--- src/rtl/i2c_byte_engine.sv ---
// ---------------------------------------------------------------------------
// i2c_byte_engine
//
// Byte-level I2C master sequencer for a pair of open-drain pads. Each pad is a
// tristate cell whose output data is tied low, so the engine only controls the
// output enables: oe=1 pulls the line low and oe=0 releases it. Commands
// arrive on a valid/ready handshake. Each bus sequence (START, STOP,
// WRITE, READ) is built from 4-phase steps of clkdiv+1 cycles. Phase 1 of
// every step releases SCL, and the counter waits there while the target
// stretches the clock.
//
// Ports
//   clk, rst_n      system clock, asynchronous active-low reset
//   clkdiv          quarter-bit length minus one, latched at command accept
//   cmd_valid/ready command handshake (ready only in IDLE)
//   cmd             0 START, 1 STOP, 2 WRITE, 3 READ
//   cmd_wdata       byte to transmit (WRITE)
//   cmd_nack        ack bit sent after a READ (1 = NACK)
//   rsp_valid       one-cycle pulse when a WRITE or READ completes
//   rsp_rdata       last received byte
//   rsp_nack        ack bit sampled from the target after a WRITE
//   bus_owned       high between START completion and STOP completion
//   scl_oe, sda_oe  registered pad output enables (1 = drive low)
//   scl_in, sda_in  synchronised pad inputs
// ---------------------------------------------------------------------------
module i2c_byte_engine #(
    parameter int DIV_W = 16
) (
    input  logic             clk,
    input  logic             rst_n,
    input  logic [DIV_W-1:0] clkdiv,
    input  logic             cmd_valid,
    output logic             cmd_ready,
    input  logic [1:0]       cmd,
    input  logic [7:0]       cmd_wdata,
    input  logic             cmd_nack,
    output logic             rsp_valid,
    output logic [7:0]       rsp_rdata,
    output logic             rsp_nack,
    output logic             bus_owned,
    output logic             scl_oe,
    output logic             sda_oe,
    input  logic             scl_in,
    input  logic             sda_in
);

    typedef enum logic [1:0] {
        S_IDLE  = 2'd0,
        S_START = 2'd1,
        S_BIT   = 2'd2,
        S_STOP  = 2'd3
    } state_t;

    localparam logic [1:0] CMD_START = 2'd0;
    localparam logic [1:0] CMD_STOP  = 2'd1;
    localparam logic [1:0] CMD_WRITE = 2'd2;
    localparam logic [1:0] CMD_READ  = 2'd3;

    state_t           state, state_n;
    logic [1:0]       phase, phase_n;
    logic [DIV_W-1:0] cnt, cnt_n;
    logic [DIV_W-1:0] div_q, div_n;
    logic [3:0]       bit_idx, bit_n;
    logic [7:0]       sh, sh_n;          // WRITE: data to send; READ: samples
    logic             sample_q, sample_n;
    logic [1:0]       cmd_q, cmd_n;
    logic             nack_q, nack_n;
    logic             skip_q, skip_n;    // command issued without owning the bus
    logic             bus_owned_n;
    logic             rsp_valid_n;
    logic [7:0]       rsp_rdata_n;
    logic             rsp_nack_n;
    logic             scl_oe_n, sda_oe_n;
    logic             stretch_wait;
    logic             phase_done;
    logic             bit_val;

    // -----------------------------------------------------------------------
    // State register
    // -----------------------------------------------------------------------
    // NOTE: sequential state uses non-blocking assignments so every flop
    // samples the pre-edge values computed by the combinational processes.
    always_ff @(posedge clk or negedge rst_n) begin
        if (!rst_n) begin
            state     <= S_IDLE;
            phase     <= 2'd0;
            cnt       <= '0;
            div_q     <= '0;
            bit_idx   <= 4'd0;
            sh        <= 8'h00;
            sample_q  <= 1'b0;
            cmd_q     <= CMD_START;
            nack_q    <= 1'b0;
            skip_q    <= 1'b0;
            bus_owned <= 1'b0;
            rsp_valid <= 1'b0;
            rsp_rdata <= 8'h00;
            rsp_nack  <= 1'b0;
            scl_oe    <= 1'b0;
            sda_oe    <= 1'b0;
        end else begin
            state     <= state_n;
            phase     <= phase_n;
            cnt       <= cnt_n;
            div_q     <= div_n;
            bit_idx   <= bit_n;
            sh        <= sh_n;
            sample_q  <= sample_n;
            cmd_q     <= cmd_n;
            nack_q    <= nack_n;
            skip_q    <= skip_n;
            bus_owned <= bus_owned_n;
            rsp_valid <= rsp_valid_n;
            rsp_rdata <= rsp_rdata_n;
            rsp_nack  <= rsp_nack_n;
            scl_oe    <= scl_oe_n;
            sda_oe    <= sda_oe_n;
        end
    end

    // Phase 1 of every sequence releases SCL; while the target holds it low
    // the counter stays at zero and counting starts once SCL reads high.
    assign stretch_wait = (phase == 2'd1) && !scl_in;
    assign phase_done   = (cnt == div_q) && !stretch_wait;

    // -----------------------------------------------------------------------
    // Next-state logic
    // -----------------------------------------------------------------------
    // NOTE: every signal gets a default at the top of the block, so no path
    // leaves one unassigned and no latch is inferred.
    always_comb begin
        state_n     = state;
        phase_n     = phase;
        cnt_n       = cnt;
        div_n       = div_q;
        bit_n       = bit_idx;
        sh_n        = sh;
        sample_n    = sample_q;
        cmd_n       = cmd_q;
        nack_n      = nack_q;
        skip_n      = skip_q;
        bus_owned_n = bus_owned;
        rsp_valid_n = 1'b0;
        rsp_rdata_n = rsp_rdata;
        rsp_nack_n  = rsp_nack;

        if (state == S_IDLE) begin
            if (cmd_valid) begin
                div_n   = clkdiv;
                cmd_n   = cmd;
                nack_n  = cmd_nack;
                phase_n = 2'd0;
                cnt_n   = '0;
                bit_n   = 4'd0;
                sh_n    = (cmd == CMD_WRITE) ? cmd_wdata : 8'h00;
                skip_n  = (cmd != CMD_START) && !bus_owned;
                case (cmd)
                    CMD_START: state_n = S_START;
                    CMD_STOP:  state_n = S_STOP;
                    default:   state_n = S_BIT;
                endcase
            end
        end else if (skip_q) begin
            // No bus to talk on: finish in one cycle without touching the pads.
            state_n = S_IDLE;
            skip_n  = 1'b0;
            if (cmd_q == CMD_WRITE || cmd_q == CMD_READ) begin
                rsp_valid_n = 1'b1;
                rsp_nack_n  = 1'b1;
            end
        end else begin
            if (stretch_wait || cnt == div_q)
                cnt_n = '0;
            else
                cnt_n = cnt + {{(DIV_W-1){1'b0}}, 1'b1};

            if (phase_done) begin
                phase_n = phase + 2'd1;
                if (state == S_BIT && phase == 2'd2)
                    sample_n = sda_in;
                if (phase == 2'd3) begin
                    case (state)
                        S_START: begin
                            state_n     = S_IDLE;
                            bus_owned_n = 1'b1;
                        end
                        S_STOP: begin
                            state_n     = S_IDLE;
                            bus_owned_n = 1'b0;
                        end
                        default: begin
                            if (bit_idx == 4'd8) begin
                                state_n     = S_IDLE;
                                rsp_valid_n = 1'b1;
                                if (cmd_q == CMD_WRITE)
                                    rsp_nack_n = sample_q;
                                else
                                    rsp_rdata_n = sh;
                            end else begin
                                bit_n = bit_idx + 4'd1;
                                sh_n  = {sh[6:0], sample_q};
                            end
                        end
                    endcase
                end
            end
        end
    end

    // -----------------------------------------------------------------------
    // Output logic: pad enables for the upcoming cycle, derived from the
    // next phase so the registered pads switch exactly at phase boundaries.
    // -----------------------------------------------------------------------
    always_comb begin
        cmd_ready = (state == S_IDLE);
        scl_oe_n  = scl_oe;
        sda_oe_n  = sda_oe;

        // Data bit for the bit about to start (1 = released line).
        if (bit_n == 4'd8)
            bit_val = (cmd_n == CMD_WRITE) ? 1'b1 : nack_n;
        else
            bit_val = (cmd_n == CMD_WRITE) ? sh_n[7] : 1'b1;

        if (!skip_n) begin
            case (state_n)
                S_START: begin
                    case (phase_n)
                        2'd0:    sda_oe_n = 1'b0;
                        2'd1:    begin scl_oe_n = 1'b0; sda_oe_n = 1'b0; end
                        2'd2:    begin scl_oe_n = 1'b0; sda_oe_n = 1'b1; end
                        default: begin scl_oe_n = 1'b1; sda_oe_n = 1'b1; end
                    endcase
                end
                S_BIT: begin
                    case (phase_n)
                        2'd0:    begin scl_oe_n = 1'b1; sda_oe_n = !bit_val; end
                        2'd1:    scl_oe_n = 1'b0;
                        2'd2:    scl_oe_n = 1'b0;
                        default: scl_oe_n = 1'b1;
                    endcase
                end
                S_STOP: begin
                    case (phase_n)
                        2'd0:    begin scl_oe_n = 1'b1; sda_oe_n = 1'b1; end
                        2'd1:    begin scl_oe_n = 1'b0; sda_oe_n = 1'b1; end
                        default: begin scl_oe_n = 1'b0; sda_oe_n = 1'b0; end
                    endcase
                end
                default: ;
            endcase
        end
    end

endmodule

--- config.mk ---
export PLATFORM = ihp-sg13g2
export DESIGN_NAME = i2c_byte_engine
export DESIGN_NICKNAME = d
export VERILOG_FILES = /design/src/rtl/i2c_byte_engine.sv
export SDC_FILE = /design/constraint.sdc
export NUM_CORES = 1
export LEC_CHECK = 0
export BUFFER_PORTS_ARGS = -buffer_cell sg13g2_buf_2
export CORE_MARGIN = 20
export CORE_UTILIZATION = 45
export CTS_BUF_LIST = sg13g2_buf_4
export DETAILED_ROUTE_END_ITERATION = 8
export GPL_TIMING_DRIVEN = 0
export HOLD_SLACK_MARGIN = 0.1
export PLACE_DENSITY = 0.66
export SYNTH_ARGS = -nofsm -noshare
export SYNTH_HDL_FRONTEND = slang
export SYNTH_SLANG_ARGS = --single-unit
--- constraint.sdc ---
create_clock -name clk -period 4.3 [get_ports clk]
set_input_delay 0.215 -clock clk [delete_from_list [all_inputs] [get_ports clk]]
set_output_delay 0.215 -clock clk [all_outputs]
set_load 0.005 [all_outputs]
==> results of run 1 <==
worst min-delay path by stage:
stage | end | slack (ps) | cells past startpoint
after floorplan | sh[6]$_DFFE_PN0P_ | 270 | 2
after global placement | sh[1]$_DFFE_PN0P_ | 280 | 2
after detailed placement | sh[0]$_DFFE_PN0P_ | 290 | 2
after CTS | div_q[6]$_DFFE_PN0P_ | 110 | 2
after global routing | div_q[3]$_DFFE_PN0P_ | 110 | 2
final | div_q[3]$_DFFE_PN0P_ | 130 | 2
cells in the final DEF, fill, tap and decap left out, types with 4 or more instances in the layout:
cell type      synthesis  final
a21oi_1                7      7
a22oi_1               10     10
and2_1                 7      7
and3_1                 6      6
and4_1                 5      5
buf_1                 11     29
buf_2                  0     45
buf_4                  0     17
dfrbpq_1              66     66
dlygate4sd3_1          0     16
inv_1                 10     24
mux2_1                31     31
nand2_1               38     38
nand2b_1               4      4
nand3_1               12     12
nand4_1                7      7
nor2_1                33     33
nor4_1                 6      6
o21ai_1               13     13
xnor2_1                9      9
xor2_1                23     23
per-stage QoR:
stage,util [%],hold slack (ps),cells
after floorplan,-,270.2,323
after global placement,50.83,284.7,368
after detailed placement,51.87,289.6,386
after CTS,54.43,105.7,417
after global routing,56.49,105.1,433
final,56.49,130.9,433
kinds of logic after synthesis:
kind of cell / count (synthesis) / share of synthesized area (%)
DFF: 66 / 53.79
AOI/OAI and AO/OA: 35 / 5.940
buffers and inverters: 22 / 2.415
xor gates and xnor gates: 32 / 7.728
muxes: 32 / 9.690
and+or+nand+nor: 136 / 20.44
final cells by class:
type | count | area [um2]
multi-input combinational | 235 | 2633
clock buffer | 17 | 246.8
timing repair buffer | 79 | 800.2
clock inverter | 14 | 76.20
buffer | 11 | 79.83
fill | 697 | 5494
inverter | 11 | 65.32
sequential | 66 | 3233
sequential cells by signal, indices dropped and copies added (netlist names), 2 cells and up:
name,cells
cnt,16
div_q,16
rsp_rdata,8
sh,8
bit_idx,4
cmd_q,2
phase,2
state,2
worst max-delay path: cells and delay by family, from the launching register on:
family / cells / cell delay [ps]
mux: 1 / 180
simple gates: 5 / 900
flops: 1 / 210
xor+xnor: 1 / 120
buf+inv: 2 / 400
power by group through the flow:
stage / clock, uW / sequential (uW) / combinational (uW)
4_1_cts: 321 / 1120 / 273
5_1_grt: 346 / 1130 / 314
6_report: 310 / 1120 / 281
3_5_place_dp: 0 / 1130 / 271
2_1_floorplan: 0 / 1110 / 205
3_3_place_gp: 0 / 1130 / 259
routing by layer:
| metal | track usage, % | wire length, um | vias up | part of all wire [%] |
|---|---|---|---|---|
| Metal2 | 16.23 | 5750 | 1188 | 52 |
| Metal5 | 0 | 0 | - | 0 |
| Metal1 | - | - | 1380 | - |
| Metal3 | 10.41 | 5043 | 38 | 46 |
| Metal4 | 0 | 241 | 0 | 2.2 |
repair_timing:
item                                   CTS  global route
endpoints found under the hold margin    0            16
hold buffers                             0            16
setup endpoints to repair                0             0
==> impl_metrics.toml, run 1 <==
[run_status]
status = "finished, violations left"
failed_checks = "max-fanout violations"

[pwr]
total_power_uw = 1711
clock_power_share_pct = 18.1
switching_share_pct = 20.99
pwr-share-seq_pct = 65.5
p_int_uw = 1352
ir_drop_uv = 1896
leakage_uw = 0.3788
power-per-cell-area_nw_per_um2 = 239.9
p_switching_uw = 359.2
comb_power_share_pct = 16.4

[clock_tree]
cts_max_path_buffers = 2
cts_resized = 0
cts_tree = "done"
htree_levels = 4
cts_buffers = 17
post_cts.repair.setup_buffers = 0
root_buffer = "buf_4"
clkLatencyLatePin_ps = 290
cts.sinks = 66
clk_pin_slew_ps = 40

[critical_path]
start_kind = "register"
rrSetupSlack_ps = 2370
reg2reg_to = "rsp_rdata[3]$_DFFE_PN0P_"
worst_ep_required_time_ps = 4470
critPathCapture = "rsp_rdata[3]$_DFFE_PN0P_"
r2r-start = "cnt[1]$_DFFE_PN0P_"
crit_type = "reg -> reg"
critical_path.cell_chain = "xor2_1, nor4_1, nand4_1, buf_1, nor2_1, and2_1, nand3_1, buf_1, mux2_1"
critPathArrivalTime_ps = 2090
cpPeakStageDelay_ps = 310
path_max_fanout = 8
r2r_cells = 9
cp-startpoint = "cnt[1]$_DFFE_PN0P_"
critPathCaptureType = "register"
cpMaxStageDelayCell = "nor4_1"
critPathMostFrequentCell = "buf_1"

[synthesis]
syn_area_um2 = 6011
yosysMostFrequentCell = "dfrbpq_1"
synth_warnings = 1
synth_cells = 323
syn_nets = 355
synth_area_leaders = "dfrbpq_1 54%, mux2_1 9.4%, xor2_1 5.6%"
synth_cell_types = 29
synthFlopType = "dfrbpq_1"
ys_seq_area_share_pct = 53.79
syn_area_per_cell_um2 = 18.61
yosys.area.top_type_share_pct = 53.79
synth_area_leader_cell = "dfrbpq_1"
synth_commonest_cells = "66 x dfrbpq_1, 38 x nand2_1, 33 x nor2_1, 31 x mux2_1, 23 x xor2_1"
ys_ff_latch = 66

[global_routing]
grt_max_degree = 17
grt_pass1_wl_um = 17190
grtUsageTotal_pct = 6.486
grt_antenna_before_repair = 0
grt_pass1_vias = 2683
grt_overflow_total = 0

[timing]
tightestPinTransition_ps = 649.5
setup_ws_ps = 2371
setup_tns_ps = 0
slew_headroom_pct = 74.10
setup_viol = 0
rsz0062_at_grt = "no"
fmax_mhz = 518.5
slew_viol_final = 0
fin_crit_ps = 1929
hold_viol_final = 0
fin_crit_sh_pct = 44.85
drv_fanout = 1
finalClockSkew_ps = 11.40

[placed_design]
portBuffers = 45
pre_cts_ws_ps = 2413
globalplace.congestion = 0.4777
place_hpwl_um = 8332
dpl_cell_area_um2 = 6550

[drt]
routed_wl_um = 11030
drtPass1Iterations = 4
drc_errors = 0
wire_per_inst_um = 25.48
vias = 2606
drt_iter0_markers = 106
ant_nets = 0
via_per_inst = 6.018

[floorplanning]
num_io_pins = 46
fp.dieW_um = 155.6
nWellTaps = 0
initial_core_util_pct = 47.60
row_count = 29
fp.coreArea_um2 = 12630
die_y_um = 155.6
dieArea_um2 = 24200

[cells_and_area]
postLayoutCellArea_um2 = 7134
syn2layout_area_growth_pct = 18.68
drive_above_1_share_pct = 15.47
nets = 453
antenna_cells = 0

[job]
cap_violations = 0

[hold_path]
hp-start = "clkdiv[3]"
hp-class = "in -> reg"
Note: power is estimated with default switching activity, not from simulation.
==> run 2: changes to the inputs <==
==> constraint.sdc (replaced) <==
create_clock -name clk -period 1.9 [get_ports clk]
set_input_delay 0.095 -clock clk [delete_from_list [all_inputs] [get_ports clk]]
set_output_delay 0.095 -clock clk [all_outputs]
set_load 0.005 [all_outputs]
==> impl_metrics.toml, run 2 (synthesized netlist as in run 1, its figures left out) <==
[run_status]
status = "finished, violations left"
failed_checks = "max-fanout violations"

[floorplanning]
num_io_pins = 46
row_count = 29
die_y_um = 155.6
fp.coreArea_um2 = 12630
dieArea_um2 = 24200
initial_core_util_pct = 47.60
nWellTaps = 0
fp.dieW_um = 155.6

[timing]
setup_viol = 0
drv_fanout = 1
hold_viol_final = 0
finalClockSkew_ps = 10.16
rsz0062_at_grt = "no"
fin_crit_sh_pct = 93.45
slew_headroom_pct = 73.79
fmax_mhz = 563.2
tightestPinTransition_ps = 657.3
fin_crit_ps = 1776
setup_tns_ps = 0
slew_viol_final = 0

[global_routing]
use_metal2_pct = 16.77
grt_antenna_before_repair = 0
grt_max_degree = 17
grtUsageTotal_pct = 6.631
grt_use_metal4_pct = 0
grt_overflow_total = 0
grt_pass1_vias = 2763
grt.busiest_layer = "Metal2"
metal3_usage_pct = 10.51
grt_pass1_wl_um = 17760

[drt]
ant_nets = 0
routed_wl_um = 11470
wire_per_inst_um = 25.49
drt_iter0_markers = 126
drtPass1Iterations = 4
vias = 2686
drc_errors = 0
via_per_inst = 5.969

[critical_path]
start_kind = "register"
crit_type = "reg -> reg"
path_max_fanout = 8
reg2reg_to = "cnt[15]$_DFFE_PN0P_"
worst_ep_required_time_ps = 2060
rrSetupSlack_ps = 120
critPathCaptureType = "register"
critPathArrivalTime_ps = 1940
r2r_cells = 10
r2r-start = "state[0]$_DFF_PN0_"

[clock_tree]
clkLatencyLatePin_ps = 290
cts.sinks = 66
cts_tree = "done"
root_buffer = "buf_4"
cts_buffers = 17
htree_levels = 4
clk_pin_slew_ps = 50
cts_max_path_buffers = 2

[hold_path]
hp-class = "in -> async"

[placed_design]
place_hpwl_um = 8332
globalplace.congestion = 0.4777
place_inst = 386
portBuffers = 45

[job]
cap_violations = 0

[pwr]
power-per-cell-area_nw_per_um2 = 527.3
leakage_uw = 0.3693
ir_drop_uv = 4283

[cells_and_area]
drive_above_1_share_pct = 15.78
final_common_cell = "dfrbpq_1"
layout_common_cells = "66 x dfrbpq_1, 46 x buf_2, 38 x nand2_1"
finalNonFillerCells = 450
syn2layout_area_growth_pct = 23.66
antenna_cells = 0
nets = 470
reg_top3 = "cnt x16, div_q x16"
==> run 2: critical path, cell delays in order (launching register included) <==
cell      delay [ps]
dfrbpq_1         250
or2_1            140
inv_4             60
mux2_2           170
and4_1           200
nand4_1          240
nor3_2           150
buf_8            110
nand4_1          130
xor2_1           130
nor2_1            60
==> run 2: cell type report <==
class / count / area [um2]
timing repair buffer: 96 / 1076
buffer: 11 / 81.65
fill: 665 / 5195
sequential: 66 / 3233
multi-input combinational: 235 / 2654
clock inverter: 14 / 76.20
clock buffer: 17 / 246.8
inverter: 11 / 65.32
==> run 2: where the power goes <==
| group | total (uW) | switching [uW] | internal (uW) |
|---|---|---|---|
| sequential | 2540 | 183 | 2350 |
| clock | 699 | 352 | 347 |
| combinational | 683 | 299 | 384 |
| total | 3920 | 834 | 3090 |
==> run 2: worst max-delay path by stage <==
stage,startpoint,to,slack (ps),cells after the start
floorplan,state[0]$_DFF_PN0_,cnt[15]$_DFFE_PN0P_,320,9
global placement,cnt[1]$_DFFE_PN0P_,rsp_rdata[7]$_DFFE_PN0P_,-10,9
detailed placement,cnt[1]$_DFFE_PN0P_,rsp_rdata[7]$_DFFE_PN0P_,10,9
CTS,state[0]$_DFF_PN0_,cnt[15]$_DFFE_PN0P_,20,9
global route,cnt[10]$_DFFE_PN0P_,rsp_rdata[7]$_DFFE_PN0P_,10,9
finish,state[0]$_DFF_PN0_,cnt[15]$_DFFE_PN0P_,120,10
==> run 2: per-layer routing <==
metal,wire [um],up-vias,part of all wire [%]
Metal4,276,2,2.4
Metal2,6099,1234,53
Metal3,5076,40,44
Metal1,-,1410,-
Metal5,17,-,0.15
==> run 2: what timing repair did <==
action,4_1_cts,5_1_grt
endpoints found under the setup margin,8,19
endpoints found under the hold margin,31,0
hold buffers,31,0
setup buffers,0,2
pin swaps,0,1
gates resized for setup,1,2
==> run 2: metrics by stage <==
stage	setup slack (ps)	power (uW)	utilization (%)	area (um2)	hold slack [ps]
4_1_cts	23.60	3937	58.52	7390	135.1
2_1_floorplan	322.6	2970	-	6011	176.7
6_report	124.5	3920	58.86	7434	141.8
3_3_place_gp	-13.19	3144	50.83	6419	284.7
3_5_place_dp	13.00	3178	51.87	6550	287.7
5_1_grt	10.59	4102	58.86	7434	134.7
==> run 3: changes to the inputs <==
==> constraint.sdc (replaced) <==
create_clock -name clk -period 2.02 [get_ports clk]
set_input_delay 0.101 -clock clk [delete_from_list [all_inputs] [get_ports clk]]
set_output_delay 0.101 -clock clk [all_outputs]
set_load 0.005 [all_outputs]
==> impl_metrics.toml, run 3 (synthesized netlist as in run 1, its figures left out) <==
[critical_path]
worst_ep_required_time_ps = 2180
critPathBufInv = 1
rrSetupSlack_ps = 160
r2r-start = "state[0]$_DFF_PN0_"
start_kind = "register"
critPathCaptureType = "register"
cpPeakStageDelay_ps = 290
reg2reg_to = "cnt[15]$_DFFE_PN0P_"
r2r_cells = 9
path_max_fanout = 8
crit_type = "reg -> reg"
critPathArrivalTime_ps = 2020
critical_path.cell_chain = "or2_1, inv_4, mux2_2, and4_1, nand4_1, nor3_2, nand4_1, xor2_1, nor2_1"
critPathMostFrequentCell = "nand4_1"
cpMaxStageDelayCell = "nor3_2"
path_depth = 9
critPathCapture = "cnt[15]$_DFFE_PN0P_"
crit_family = "simple AND/OR/NAND/NOR gates"
cp-startpoint = "state[0]$_DFF_PN0_"

[timing]
drv_fanout = 1
fin_crit_ps = 1862
hold_viol_final = 0
setup_viol = 0
setup_tns_ps = 0
tightestPinTransition_ps = 670.0
finalClockSkew_ps = 11.12
slew_headroom_pct = 73.28
rsz0062_at_grt = "no"
fin_crit_sh_pct = 92.17
fmax_mhz = 537.1
whs_ps = 146.4
slew_viol_final = 0

[placed_design]
place_hpwl_um = 8332
globalplace.congestion = 0.4777
portBuffers = 45
place_inst = 386

[drt]
ant_nets = 0
wire_per_inst_um = 25.47
via_per_inst = 5.969
routed_wl_um = 11410
drt_iter0_markers = 132
vias = 2674
drtPass1Iterations = 4
drc_errors = 0

[cells_and_area]
finalNonFillerCells = 448
layout_common_cells = "66 x dfrbpq_1, 45 x buf_2, 38 x nand2_1"
utilization_pct = 58.61
syn2layout_area_growth_pct = 23.12
nets = 468
reg_top3 = "cnt x16, div_q x16"
final_common_cell = "dfrbpq_1"
antenna_cells = 0
drive_above_1_share_pct = 15.40

[clock_tree]
cts_buffers = 17
cts_tree = "done"
root_buffer = "buf_4"
cts.sinks = 66
clkLatencyLatePin_ps = 290
post_cts.repair.setup_buffers = 0
htree_levels = 4
clk_pin_slew_ps = 50
cts_max_path_buffers = 2

[pwr]
total_power_uw = 3689
power-per-cell-area_nw_per_um2 = 498.5
leakage_uw = 0.3692
ir_drop_uv = 4042

[global_routing]
grt_pass1_wl_um = 17750
grt_overflow_total = 0
grtUsageTotal_pct = 6.644
grt_max_degree = 17
grt_pass1_vias = 2766
grt_antenna_before_repair = 0

[job]
cap_violations = 0

[run_status]
failed_checks = "max-fanout violations"
status = "finished, violations left"

[floorplanning]
fp.coreArea_um2 = 12630
num_io_pins = 46
fp.dieW_um = 155.6
die_y_um = 155.6
dieArea_um2 = 24200
row_count = 29
nWellTaps = 0
initial_core_util_pct = 47.60

[hold_path]
hp-class = "in -> async"
## run 3: cell count changes in the layout (fill, tap and decap cells not counted), sizes merged
cell  before  now
buf       93   91
## run 3: power breakdown
part / switching [uW] / internal [uW]
clock network: 332 / 327
logic: 282 / 361
registers: 172 / 2210
## run 3: layout make-up
type	instances	area, um2
Inverter	11	65.32
Clock buffer	17	246.8
Timing Repair Buffer	94	1045
Clock inverter	14	76.20
Fill cell	672	5227
Buffer	11	79.83
Sequential cell	66	3233
Multi-Input combinational cell	235	2654
## run 3: how the worst min path moves through the flow
stage | depth (start not counted) | slack (ps) | startpoint | end
floorplan | 1 | 180 | cmd_valid | phase[0]$_DFF_PN0_
global placement | 2 | 280 | sh[1]$_DFFE_PN0P_ | sh[1]$_DFFE_PN0P_
detailed placement | 2 | 290 | sh[0]$_DFFE_PN0P_ | sh[0]$_DFFE_PN0P_
CTS | 3 | 100 | scl_in | phase[1]$_DFF_PN0_
global route | 2 | 140 | rst_n | div_q[9]$_DFFE_PN0P_
finish | 2 | 150 | rst_n | div_q[9]$_DFFE_PN0P_
## run 3: what timing repair did
item,CTS,global route
endpoints found under the hold margin,29,1
gates resized for setup,0,2
hold buffers,30,1
endpoints found under the setup margin,0,8
## run 3: per-stage QoR
step | setup slack, ps | area [um2]
6_report | 158.2 | 7401
5_1_grt | 27.63 | 7401
4_1_cts | 106.8 | 7363
3_5_place_dp | 133.0 | 6550
3_3_place_gp | 106.8 | 6419
2_1_floorplan | 442.6 | 6011
## run 3: metal layers
layer / part of all wire, % / wire length, um / vias to the layer above / track usage, %
Metal1: - / - / 1408 / -
Metal2: 54 / 6185 / 1232 / 17.00
Metal3: 44 / 5060 / 32 / 10.38
Metal4: 1.4 / 163 / 2 / 0
Metal5: 0 / 0 / - / 0
